==> src/rtl/add_sub_arbiter_pkg.sv <==
// add_sub_arbiter_pkg
// Shared ALU definitions used by the add/sub arbiter and its arithmetic core.
//   ALU_WIDTH     : native operand width of the ALU datapath
//   OP_ADD/OP_SUB : encoding of the per-requester add/sub select
//   alu_result_t  : bundle of sum, carry out and signed overflow
package add_sub_arbiter_pkg;

    localparam int ALU_WIDTH = 8;

    localparam logic OP_ADD = 1'b0;
    localparam logic OP_SUB = 1'b1;

    typedef struct packed {
        logic [ALU_WIDTH-1:0] s;
        logic                 c_out;
        logic                 ovf;
    } alu_result_t;

endpackage

==> src/rtl/add_sub_arbiter_core.sv <==
// add_sub_core
// Combinational WIDTH-bit ripple-carry adder/subtractor.
//   a, b  : operands
//   a_s   : op select (OP_ADD / OP_SUB); subtract computes a - b
//   s     : sum or difference, modulo 2^WIDTH
//   c_out : carry out of the MSB (for subtract, 1 means no borrow)
//   ovf   : signed overflow (carry into MSB xor carry out of MSB)
module add_sub_core
    import add_sub_arbiter_pkg::*;
#(
    parameter int WIDTH = 8
) (
    input  logic [WIDTH-1:0] a,
    input  logic [WIDTH-1:0] b,
    input  logic             a_s,
    output logic [WIDTH-1:0] s,
    output logic             c_out,
    output logic             ovf
);

    // Subtraction is a + ~b + 1: invert b and inject the select as carry-in.
    // The carry is kept in a single running variable rather than a vector so
    // the chain does not look like a combinational loop; the carry entering
    // the MSB is captured on the way for the overflow flag.
    always_comb begin
        logic             sub;
        logic [WIDTH-1:0] b_eff;
        logic             carry;
        logic             carry_into_msb;
        sub            = (a_s == OP_SUB);
        b_eff          = b ^ {WIDTH{sub}};
        carry          = sub;
        carry_into_msb = 1'b0;
        s              = '0;
        for (int i = 0; i < WIDTH; i++) begin
            if (i == WIDTH - 1) begin
                carry_into_msb = carry;
            end
            s[i]  = a[i] ^ b_eff[i] ^ carry;
            carry = (a[i] & b_eff[i]) | (a[i] & carry) | (b_eff[i] & carry);
        end
        c_out = carry;
        ovf   = carry_into_msb ^ carry;
    end

endmodule

==> src/rtl/add_sub_arbiter.sv <==
// add_sub_arbiter
// Round-robin arbiter sharing one adder/subtractor among N_REQ requesters,
// with a single-entry result register drained by a valid/ready handshake.
//   clk, rst            : clock and asynchronous active-high reset
//   req, a_s            : per-requester request level and add/sub select
//   a_bus, b_bus        : packed operands, requester i at [i*WIDTH +: WIDTH]
//   gnt                 : combinational one-hot grant
//   res_valid/res_ready : result handshake
//   res_s, res_c_out, res_ovf, res_tag : registered result and its origin
module add_sub_arbiter
    import add_sub_arbiter_pkg::*;
#(
    parameter  int N_REQ = 4,
    parameter  int WIDTH = 8,
    localparam int TAG_W = $clog2(N_REQ)
) (
    input  logic                   clk,
    input  logic                   rst,
    input  logic [N_REQ-1:0]       req,
    input  logic [N_REQ-1:0]       a_s,
    input  logic [N_REQ*WIDTH-1:0] a_bus,
    input  logic [N_REQ*WIDTH-1:0] b_bus,
    output logic [N_REQ-1:0]       gnt,
    output logic                   res_valid,
    input  logic                   res_ready,
    output logic [WIDTH-1:0]       res_s,
    output logic                   res_c_out,
    output logic                   res_ovf,
    output logic [TAG_W-1:0]       res_tag
);

    logic [TAG_W-1:0] ptr;
    logic [TAG_W-1:0] grant_idx;
    logic [TAG_W-1:0] ptr_next;
    logic             grant_any;
    logic             slot_free;
    logic [WIDTH-1:0] a_sel;
    logic [WIDTH-1:0] b_sel;
    logic             a_s_sel;
    logic [WIDTH-1:0] core_s;
    logic             core_c_out;
    logic             core_ovf;

    assign slot_free = !res_valid || res_ready;

    // Round-robin search: walk upward from ptr, wrapping at N_REQ-1, and take
    // the first requester with req set. Nothing is granted while the output
    // slot is blocked or while reset is held. The grant depends only on req
    // and the slot state, never on operands.
    always_comb begin
        int idx;
        gnt       = '0;
        grant_idx = '0;
        grant_any = 1'b0;
        idx       = 0;
        if (slot_free && !rst) begin
            for (int k = 0; k < N_REQ; k++) begin
                idx = int'(ptr) + k;
                if (idx >= N_REQ) begin
                    idx = idx - N_REQ;
                end
                if (!grant_any && req[idx]) begin
                    grant_any = 1'b1;
                    grant_idx = TAG_W'(idx);
                    gnt[idx]  = 1'b1;
                end
            end
        end
    end

    // The pointer moves to the requester just after the winner, wrapping
    // explicitly so non-power-of-two N_REQ also behaves.
    always_comb begin
        if (grant_idx == TAG_W'(N_REQ - 1)) begin
            ptr_next = '0;
        end else begin
            ptr_next = grant_idx + TAG_W'(1);
        end
    end

    // Operand mux feeding the single shared core with the winner's inputs.
    always_comb begin
        a_sel   = a_bus[int'(grant_idx)*WIDTH +: WIDTH];
        b_sel   = b_bus[int'(grant_idx)*WIDTH +: WIDTH];
        a_s_sel = a_s[grant_idx];
    end

    add_sub_core #(
        .WIDTH (WIDTH)
    ) u_core (
        .a     (a_sel),
        .b     (b_sel),
        .a_s   (a_s_sel),
        .s     (core_s),
        .c_out (core_c_out),
        .ovf   (core_ovf)
    );

    // Output register and pointer. A grant only happens when the slot is
    // free, so loading on a grant also covers the accept-and-reload case with
    // no bubble. An accept with no grant just drops valid; data is kept.
    always_ff @(posedge clk or posedge rst) begin
        if (rst) begin
            ptr       <= '0;
            res_valid <= 1'b0;
            res_s     <= '0;
            res_c_out <= 1'b0;
            res_ovf   <= 1'b0;
            res_tag   <= '0;
        end else if (grant_any) begin
            ptr       <= ptr_next;
            res_valid <= 1'b1;
            res_s     <= core_s;
            res_c_out <= core_c_out;
            res_ovf   <= core_ovf;
            res_tag   <= grant_idx;
        end else if (res_valid && res_ready) begin
            res_valid <= 1'b0;
        end
    end

endmodule

==> config.mk <==
export PLATFORM = asap7
export DESIGN_NAME = add_sub_arbiter
export DESIGN_NICKNAME = d
export VERILOG_FILES = /design/src/rtl/add_sub_arbiter_pkg.sv /design/src/rtl/add_sub_arbiter_core.sv /design/src/rtl/add_sub_arbiter.sv
export SDC_FILE = /design/constraint.sdc
export NUM_CORES = 1
export LEC_CHECK = 0
export BUFFER_PORTS_ARGS = -buffer_cell BUFx2_ASAP7_75t_R
export CAP_MARGIN = 20
export CORE_MARGIN = 1
export CORE_UTILIZATION = 44
export CORNER = TC
export DETAILED_ROUTE_END_ITERATION = 10
export PLACE_DENSITY_LB_ADDON = 0.25
export SYNTH_ARGS = -nofsm -noshare
export SYNTH_HDL_FRONTEND = slang
export SYNTH_SLANG_ARGS = --single-unit
==> constraint.sdc <==
# times in ps, capacitances in fF
create_clock -name clk -period 670 [get_ports clk]
set_clock_uncertainty 20 [all_clocks]
set_input_delay 100.5 -clock clk [delete_from_list [all_inputs] [get_ports clk]]
set_output_delay 100.5 -clock clk [all_outputs]
set_load 1 [all_outputs]
==> results of run 1 <==
kinds of logic after synthesis:
kind of cell / Yosys count / share of synthesized area
other cells: 1 / 0.00179
compound gates: 74 / 0.379
buf+inv: 35 / 0.0865
simple gates: 48 / 0.175
flops: 15 / 0.233
fa+ha+maj: 7 / 0.0585
xor+xnor: 10 / 0.0656
per-layer routing:
metal  vias to the layer above  routed length (um)  part of all wire
M3                         171                 302              0.47
M2                        1256                 198              0.31
M7                           -                   0                 0
M6                           0                   0                 0
M5                           0                  72              0.11
M4                          65                  71              0.11
M1                         950                   -                 -
sequential cells by signal (all words and copies together), names as in the netlist:
register,flops
ptr,2
res_c_out,1
res_ovf,1
res_s,8
res_tag,2
res_valid,1
worst reg2reg max path: cells and delay by family, from the launching register on:
family                   cells  stage delay, ps
AO/OA/AOI/OAI                6             170
adder cells (fa/ha/maj)      6             156
buffers and inverters        7             150
flip-flops                   1              67
AND/OR/NAND/NOR              4              85
worst paths after layout:
path	endpoint
max in group asynchronous	res_tag[1]
setup reg to reg	res_ovf
hold reg to reg	res_tag[1]
min in group asynchronous	ptr[1]
hold / removal	res_tag[1]
setup / recovery	res_ovf
placed cells by master, fill, tap and decap left out, drive strengths merged:
cell | Yosys | layout
AND2 | 6 | 6
AND3 | 21 | 21
AND4 | 5 | 5
AO21 | 26 | 26
AO211 | 1 | 1
AO22 | 1 | 1
AO221 | 5 | 5
AO222 | 12 | 12
AO32 | 1 | 1
AOI21 | 4 | 4
AOI211 | 4 | 4
AOI22 | 1 | 1
AOI221 | 1 | 1
BUF | 11 | 135
DFFASRHQN | 15 | 15
FA | 7 | 7
INV | 24 | 24
NAND2 | 9 | 9
NOR2 | 4 | 4
OA21 | 11 | 11
OA211 | 2 | 2
OA31 | 2 | 2
OAI21 | 2 | 2
OAI22 | 1 | 1
OR2 | 1 | 1
OR3 | 1 | 1
OR4 | 1 | 1
TIEHI | 1 | 15
XNOR2 | 5 | 5
XOR2 | 5 | 5
where the power goes:
| group | total (mW) | internal [mW] | switching (mW) |
|---|---|---|---|
| logic | 0.127 | 0.0689 | 0.0576 |
| clock network | 0.0145 | 0.00608 | 0.00841 |
| registers | 0.0432 | 0.0395 | 0.00377 |
layout make-up:
cell class                 instances  area (um2)  share of cell area
clock buffer                       4       0.292             0.00807
inverter                          24        1.06              0.0295
multi-input combinational        139        16.7               0.461
sequential                        15        5.69               0.157
tap                               54        1.57              0.0436
tie                               15       0.656              0.0182
timing repair buffer             131        10.2               0.282
repair_timing:
action / 4_1_cts / 5_1_grt
pin swaps: 1 / 5
setup endpoints to repair: 1 / 3
setup buffers: 1 / 4
resized for setup: 0 / 1
==> impl_metrics.json, run 1 <==
{
  "cts_root_buffer": "BUFx2",
  "ff2ff_path_depth": 23,
  "hold_viol_final": 0,
  "utilization": 0.670,
  "htreeDepth": 1,
  "clockBufferDepth": 2,
  "die_w_um": 9.45,
  "syn_inst": 190,
  "io_pins": 92,
  "start_util": 0.453,
  "crit_family": "compound AO/OA/AOI/OAI gates",
  "synth_ff_type": "DFFASRHQNx1",
  "crit_start": "ptr[1]",
  "fin_crit_ps": 661,
  "fmax_ghz": 1.51,
  "start_kind": "flip-flop",
  "whs_path_depth": 1,
  "antenna_left": 0,
  "tns_ps": 0,
  "nFillCells": 342,
  "final_nets": 411,
  "coreArea_um2": 53.9,
  "slew_viol_final": 0,
  "die_area_um2": 89.3,
  "clk_latency_ps": 44,
  "grt_overflow": 0,
  "critPathCaptureType": "flip-flop",
  "cap_violations": 0,
  "grt_usage": 0.0888,
  "p_total_uw": 184,
  "worstReg2RegStart": "ptr[1]",
  "place_congestion": 0.530,
  "worstPathArrival_ps": 671,
  "antennaDiodeCount": 0,
  "netlist.area_leader.share": 0.233,
  "tightest_slew_ps": 135,
  "m4_usage": 0.0278,
  "grt_pass1_vias": 2485,
  "drcViolationCount": 0,
  "fin_crit_sh": 0.987,
  "row_count": 27,
  "crit_chain": "BUFx3 > AND2x4 > AO21x1 > AOI221x1 > NOR2x1 > AO32x1 > BUFx3 > NOR2x1 > AO21x1 > FAx1 > FAx1 > INVx1 > FAx1 > INVx1 > FAx1 > INVx1 > FAx1 > INVx1 > FAx1 > BUFx3 > NAND2x1 > AOI211x1 > AO221x1",
  "dieHeight_um": 9.45,
  "dp.cells": 373,
  "r2r_slack_ps": 9,
  "syn_area_um2": 24.4,
  "synthTopCellsByArea": "DFFASRHQNx1 23%, AO21x1 9.3%, AO222x2 8.6%, AND3x1 7.5%, FAx1 5.8%",
  "ys_warn_count": 1,
  "whs_ps": 36.8,
  "ir_worst_vdd_mv": 0.957,
  "p_leak_nw": 27.0,
  "drt-initial-drc-count": 45,
  "cp.depth": 23,
  "cpPeakStageDelay_ps": 67,
  "drive_gt1_frac": 0.552,
  "vias": 2442,
  "critPathMaxFanout": 6,
  "groute.layer.m2.usage": 0.169,
  "syn_to_final_growth_pct": 47.8,
  "final_area_um2": 36.1,
  "syn-mean-instance-area_um2": 0.129,
  "busiest_layer": "M3",
  "setup_viol": 0,
  "yosysSeqAreaShare": 0.233,
  "pwr_density_cell_nw_per_um2": 5100,
  "dpl.hpwl_um": 568,
  "critical-path-slowest-cell": "DFFASRHQNx1",
  "worstPathRequired_ps": 680,
  "wl_um": 645,
  "first_pass_iters": 4,
  "place_area_um2": 35.4,
  "cts_tree": "done",
  "yosysUniqueCellTypes": 32,
  "crit_buf_inv": 7,
  "status": "finished clean",
  "crit_type": "flip-flop to flip-flop",
  "ctsHoldBuffers": 0,
  "synth.most_common_cell": "AO21x1",
  "ys_seq_elements": 15,
  "vias_per_cell": 6.39,
  "setup_slack_ps": 8.90,
  "rsz0062_at_grt": "yes",
  "synthArstFlopShare": 1.00,
  "relSlewSlack": 0.579,
  "min-delay-start": "res_tag[1]",
  "grt_pass1_wl_mm": 1.02,
  "port_buffers": 91,
  "pre_cts_ws_ps": -34.5,
  "clkTransAtPathRegs_ps": 28,
  "m3_usage": 0.179,
  "grt_max_degree": 17,
  "synth_area_leader_cell": "DFFASRHQNx1",
  "synth_commonest_cells": "26 x AO21x1, 24 x INVx1, 21 x AND3x1",
  "numCtsBuffers": 3,
  "fin_cells": 382,
  "wl_per_cell_um": 1.69,
  "cp_common_cell": "FAx1",
  "cts_num_sinks": 15,
  "holdCritPathClass": "flip-flop to flip-flop"
}
No activity file was read; power rests on OpenSTA's default activity.
==> run 2, diff against run 1 <==
- CTS_BUF_LIST: default -> BUFx8_ASAP7_75t_R BUFx16f_ASAP7_75t_R
==> run 2 against run 1 <==
The flow now finishes with violations (setup timing). Clock-buffer cell count fell by 1. Sequential share of layout area stayed put. Wire length rose by 0.16%. Worst hold slack better by 0.87 ps. Die area is the same. Maximum frequency down 1.5%. Combinational power about the same. First-iteration DRC count grew 6.7%. Global-route usage hardly changed. Register-to-register slack worse by 9.9 ps. Critical path type unchanged. Highest routed layer unchanged.
==> impl_metrics.json, run 2 (synthesis gave the netlist of run 1 again) <==
{
  "final_common_cell": "BUFx2",
  "tns_ps": -1.05,
  "cts_num_sinks": 15,
  "critPathMaxFanout": 5,
  "die_w_um": 9.45,
  "drcViolationCount": 0,
  "pwr-share-seq": 0.224,
  "relSlewSlack": 0.583,
  "start_util": 0.453,
  "ff2ff_path_depth": 23,
  "syn_to_final_growth_pct": 47.8,
  "violations": "setup timing",
  "numCtsBuffers": 3,
  "crit_type": "flip-flop to flip-flop",
  "p_leak_nw": 26.9,
  "grt_usage": 0.0886,
  "largest_reg_flops": 8,
  "wl_per_cell_um": 1.70,
  "clockBufferDepth": 2,
  "io_pins": 92,
  "ir_worst_vdd_mv": 1.03,
  "antennaDiodeCount": 0,
  "p_total_uw": 194,
  "rsz0062_at_grt": "yes",
  "grt_overflow": 0,
  "coreArea_um2": 53.9,
  "setup_viol": 1,
  "pwr_density_cell_nw_per_um2": 5380,
  "fmax_ghz": 1.49,
  "grt_pass1_vias": 2474,
  "cts_tree": "done",
  "port_buffers": 91,
  "cap_violations": 0,
  "drive_gt1_frac": 0.542,
  "clkTransAtPathRegs_ps": 14,
  "worstPathArrival_ps": 678,
  "first_pass_iters": 4,
  "fin_crit_ps": 671,
  "holdCritPathClass": "flip-flop to flip-flop",
  "status": "finished, violations left",
  "p_int_uw": 124,
  "dpl.hpwl_um": 568,
  "dieHeight_um": 9.45,
  "grt_max_degree": 17,
  "clk_latency_ps": 44,
  "vias": 2420,
  "power.net_switching_uw": 70.7,
  "p_sw_frac": 0.364,
  "die_area_um2": 89.3,
  "combPwrFrac": 0.648,
  "pwr-share-clk": 0.128,
  "start_kind": "flip-flop",
  "place_congestion": 0.530,
  "grt_pass1_wl_mm": 1.02,
  "slew_viol_final": 0,
  "tightest_slew_ps": 133,
  "whs_path_depth": 1,
  "hold_viol_final": 0,
  "antenna_left": 0,
  "final_nets": 408,
  "cts_root_buffer": "BUFx8",
  "row_count": 27,
  "htreeDepth": 1,
  "setup_slack_ps": -1.05,
  "final_cell_mix": "91 x BUFx2, 36 x BUFx3, 26 x AO21x1",
  "wl_um": 646,
  "fin_crit_sh": 1.00,
  "top_register": "res_s",
  "worstPathRequired_ps": 677,
  "critPathCaptureType": "flip-flop",
  "reg_top3": "res_s: 8 flops, ptr: 2 flops, res_tag: 2 flops",
  "nFillCells": 337,
  "drt-initial-drc-count": 48,
  "vias_per_cell": 6.39
}
==> run 2: cell count changes in the layout (fill, tap and decap cells not counted), sizes merged <==
cell  change
INV       +1
BUF       -4
==> run 2: critical path: stages, from the launching register on <==
cell and delay (ps):
DFFASRHQNx1 61, BUFx3 25, AND2x4 18, AO21x1 18
AOI221x1 39, BUFx3 37, AND3x1 18, AO21x1 21
AO222x2 40, XOR2x2 38, FAx1 25, FAx1 27
INVx1 19, FAx1 23, INVx1 18, FAx1 23
INVx1 17, FAx1 22, INVx1 18, FAx1 45
BUFx3 32, NAND2x1 10, AOI211x1 15, AO221x1 23
==> run 2: timing repair <==
item,in CTS,in global routing
gates resized for setup,0,0
endpoints found under the setup margin,0,3
setup buffers,0,2
hold buffers,0,0
==> run 2: area by class of cell <==
class,instances,area [um2],share of cell area
Tie cell,15,0.656,0.0182
Timing Repair Buffer,128,9.93,0.275
Inverter,24,1.05,0.0291
Sequential cell,15,5.69,0.157
Multi-Input combinational cell,139,16.7,0.461
Clock buffer,3,0.525,0.0145
Tap cell,54,1.57,0.0436
Clock inverter,1,0.0437,0.00121
==> run 2: final timing paths <==
| path | startpoint | slack [ps] | to |
|---|---|---|---|
| max | ptr[1] | -1 | res_ovf |
| min | res_tag[1] | 38 | res_tag[1] |
| max reg2reg | ptr[1] | -1 | res_ovf |
| min reg2reg | res_tag[1] | 38 | res_tag[1] |
| max in group asynchronous | rst | 533 | res_s[5] |
| min in group asynchronous | rst | 69 | ptr[1] |
==> run 2: stage by stage <==
step	util	std cells	cell area [um2]	hold WS [ps]	setup WS (ps)
after floorplan	-	204	25.1	34.8	-15.6
after global placement	0.656	373	35.4	37.7	-24.4
after detailed placement	0.656	373	35.4	38.2	-34.5
after CTS	0.666	377	35.9	38.0	0.159
after global routing	0.670	379	36.1	39.8	-24.3
final	0.670	379	36.1	37.6	-1.05
==> run 2: layer usage <==
metal  global-route usage  part of all wire  routed length (um)
M4                 0.0291              0.11                  68
M6                      0                 0                   0
M7                      0                 0                   0
M5                 0.0570              0.11                  70
M2                  0.168              0.31                 199
M3                  0.180              0.48                 308
==> run 2: power groups by stage <==
stage	combinational (mW)	clock [mW]	sequential (mW)
after floorplan	0.0888	0	0.0442
after global placement	0.123	0	0.0440
after detailed placement	0.124	0	0.0441
after CTS	0.124	0.0246	0.0437
after global routing	0.132	0.0260	0.0441
final	0.126	0.0248	0.0436
==> run 3, diff against run 2 <==
- BUFFER_PORTS_ARGS: -buffer_cell BUFx2_ASAP7_75t_R -> default
- CORE_UTILIZATION: 44 -> 57
- DONT_BUFFER_PORTS: default -> 1
- PLACE_DENSITY_LB_ADDON: 0.25 -> 0.3
- SKIP_CTS_REPAIR_TIMING: default -> 1
==> run 3 against run 2 <==
First-iteration DRC count grew 8.3%. Worst hold slack is essentially flat. Via count shrank 17%. The run still ends with setup timing unresolved. Final area shrank 21%. Worst setup slack lost 9.8 ps. Clock power shrank 3%. Critical path depth is the same. Sequential cell count is the same. Sequential power grew 1%. Largest power group unchanged. Final cell count shrank 29%.
==> impl_metrics.json, run 3 (synthesis gave the netlist of run 1 again) <==
{
  "row_count": 23,
  "dpl.hpwl_um": 501,
  "place_congestion": 0.572,
  "antenna_left": 0,
  "vias": 2020,
  "syn_to_final_growth_pct": 16.1,
  "fin_cells": 268,
  "regArea_um2": 5.69,
  "grt_pass1_wl_um": 881,
  "relSlewSlack": 0.583,
  "die_w_um": 8.55,
  "setup_viol": 2,
  "cap_violations": 0,
  "critical-path-slowest-cell": "DFFASRHQNx1",
  "wl_um": 598,
  "coreArea_um2": 40.2,
  "htreeDepth": 1,
  "fmax_ghz": 1.47,
  "fin_crit_ps": 681,
  "cts_root_buffer": "BUFx8",
  "pwr-share-seq": 0.254,
  "setup_slack_ps": -10.9,
  "io_pins": 92,
  "slew_viol_final": 0,
  "start_util": 0.607,
  "fin_crit_sh": 1.02,
  "worstPathArrival_ps": 686,
  "rsz0062_at_grt": "yes",
  "drt-initial-drc-count": 52,
  "nFillCells": 230,
  "grt_overflow": 0,
  "critPathMaxFanout": 7,
  "start_kind": "flip-flop",
  "crit_chain": "BUFx3 > NAND2x1 > AOI21x1 > AOI221x1 > BUFx3 > AND4x1 > AOI211x1 > OA211x2 > AO21x1 > FAx1 > FAx1 > INVx1 > FAx1 > INVx1 > FAx1 > INVx1 > FAx1 > INVx1 > FAx1 > BUFx3 > INVx2 > AND4x1 > AO221x1",
  "worstPathRequired_ps": 675,
  "tightest_slew_ps": 133,
  "status": "finished, violations left",
  "hold_viol_final": 0,
  "grt_max_degree": 18,
  "top_register": "res_s",
  "cp_common_cell": "FAx1",
  "grt_pass1_vias": 1919,
  "first_pass_iters": 4,
  "reg_top3": "res_s: 8 flops, ptr: 2 flops, res_tag: 2 flops",
  "violations": "setup timing",
  "crit_buf_inv": 8,
  "r2r_slack_ps": -11,
  "critPathCaptureType": "flip-flop",
  "combPwrFrac": 0.608,
  "power.net_switching_uw": 65.6,
  "cpPeakStageDelay_ps": 80,
  "antennaDiodeCount": 0,
  "dp.cells": 257,
  "final_common_cell": "AO21x1",
  "crit_type": "flip-flop to flip-flop",
  "p_int_uw": 108,
  "ir_worst_vdd_mv": 2.35,
  "die_area_um2": 73.1,
  "p_leak_nw": 19.3,
  "pwr_density_cell_nw_per_um2": 6130,
  "largest_reg_flops": 8,
  "pwr-share-clk": 0.138,
  "dieHeight_um": 8.55,
  "crit_family": "buffers and inverters",
  "grt_usage": 0.0976,
  "p_total_uw": 174,
  "vias_per_cell": 7.54,
  "final_cell_mix": "26 x AO21x1, 22 x INVx1, 22 x BUFx3",
  "numCtsBuffers": 3,
  "drive_gt1_frac": 0.342,
  "clk_latency_ps": 43,
  "final_nets": 305,
  "port_buffers": 0,
  "holdCritPathClass": "flip-flop to flip-flop",
  "p_sw_frac": 0.377,
  "clkTransAtPathRegs_ps": 13,
  "drcViolationCount": 0,
  "multi_input_area_um2": 16.7,
  "wl_per_cell_um": 2.23,
  "cts_num_sinks": 15,
  "clockBufferDepth": 2,
  "cts_tree": "done"
}
[run 3: worst register-to-register path, delay by kind of cell (launching register included)]
kind                       cells  stage delay (ps)
adders and majority gates      6              144
AOI/OAI and AO/OA              6              165
DFF                            1               80
buffers and inverters          8              180
and+or+nand+nor                3               74
[run 3: cell type report]
cell class,count,share of cell area
Clock buffer,3,0.0185
Clock inverter,1,0.00154
Inverter,24,0.0386
Multi-Input combinational cell,139,0.587
Sequential cell,15,0.201
Tap cell,46,0.0473
Tie cell,15,0.0231
Timing Repair Buffer,25,0.0833
[run 3: power groups by stage]
| stage | Clock [mW] | Sequential, mW | Combinational [mW] |
|---|---|---|---|
| 2_1_floorplan | 0 | 0.0442 | 0.0888 |
| 3_3_place_gp | 0 | 0.0444 | 0.100 |
| 3_5_place_dp | 0 | 0.0445 | 0.103 |
| 4_1_cts | 0.0241 | 0.0440 | 0.103 |
| 5_1_grt | 0.0251 | 0.0445 | 0.111 |
| 6_report | 0.0240 | 0.0441 | 0.106 |
[run 3: path summary, 6_finish.rpt]
check	cells past startpoint	end	startpoint
min	1	res_tag[1]	res_tag[1]
max	23	res_ovf	ptr[1]
max in group asynchronous	1	res_s[3]	rst
min in group asynchronous	1	ptr[1]	rst
min reg2reg	1	res_tag[1]	res_tag[1]
max reg2reg	23	res_ovf	ptr[1]
[run 3: per-stage QoR]
step                      utilization  area [um2]  setup WS, ps  hold WS (ps)  setup TNS [ps]
after floorplan                     -        25.1         -15.6          34.8           -16.4
after global placement          0.674        27.1          3.96          37.0               0
after detailed placement        0.674        27.1         -14.9          37.7           -23.8
after CTS                       0.688        27.7         -10.6          37.6           -20.7
after global routing            0.705        28.4         -32.1          39.4           -79.8
final                           0.705        28.4         -10.9          37.6           -16.8
[run 3: routing by layer]
layer  wire length, um  share of wire  global-route usage
M3                 279           0.47               0.198
M2                 181           0.30               0.185
M5                  70           0.12              0.0639
M4                  66           0.11              0.0343
M6                   0              0                   0
M7                   0              0                   0
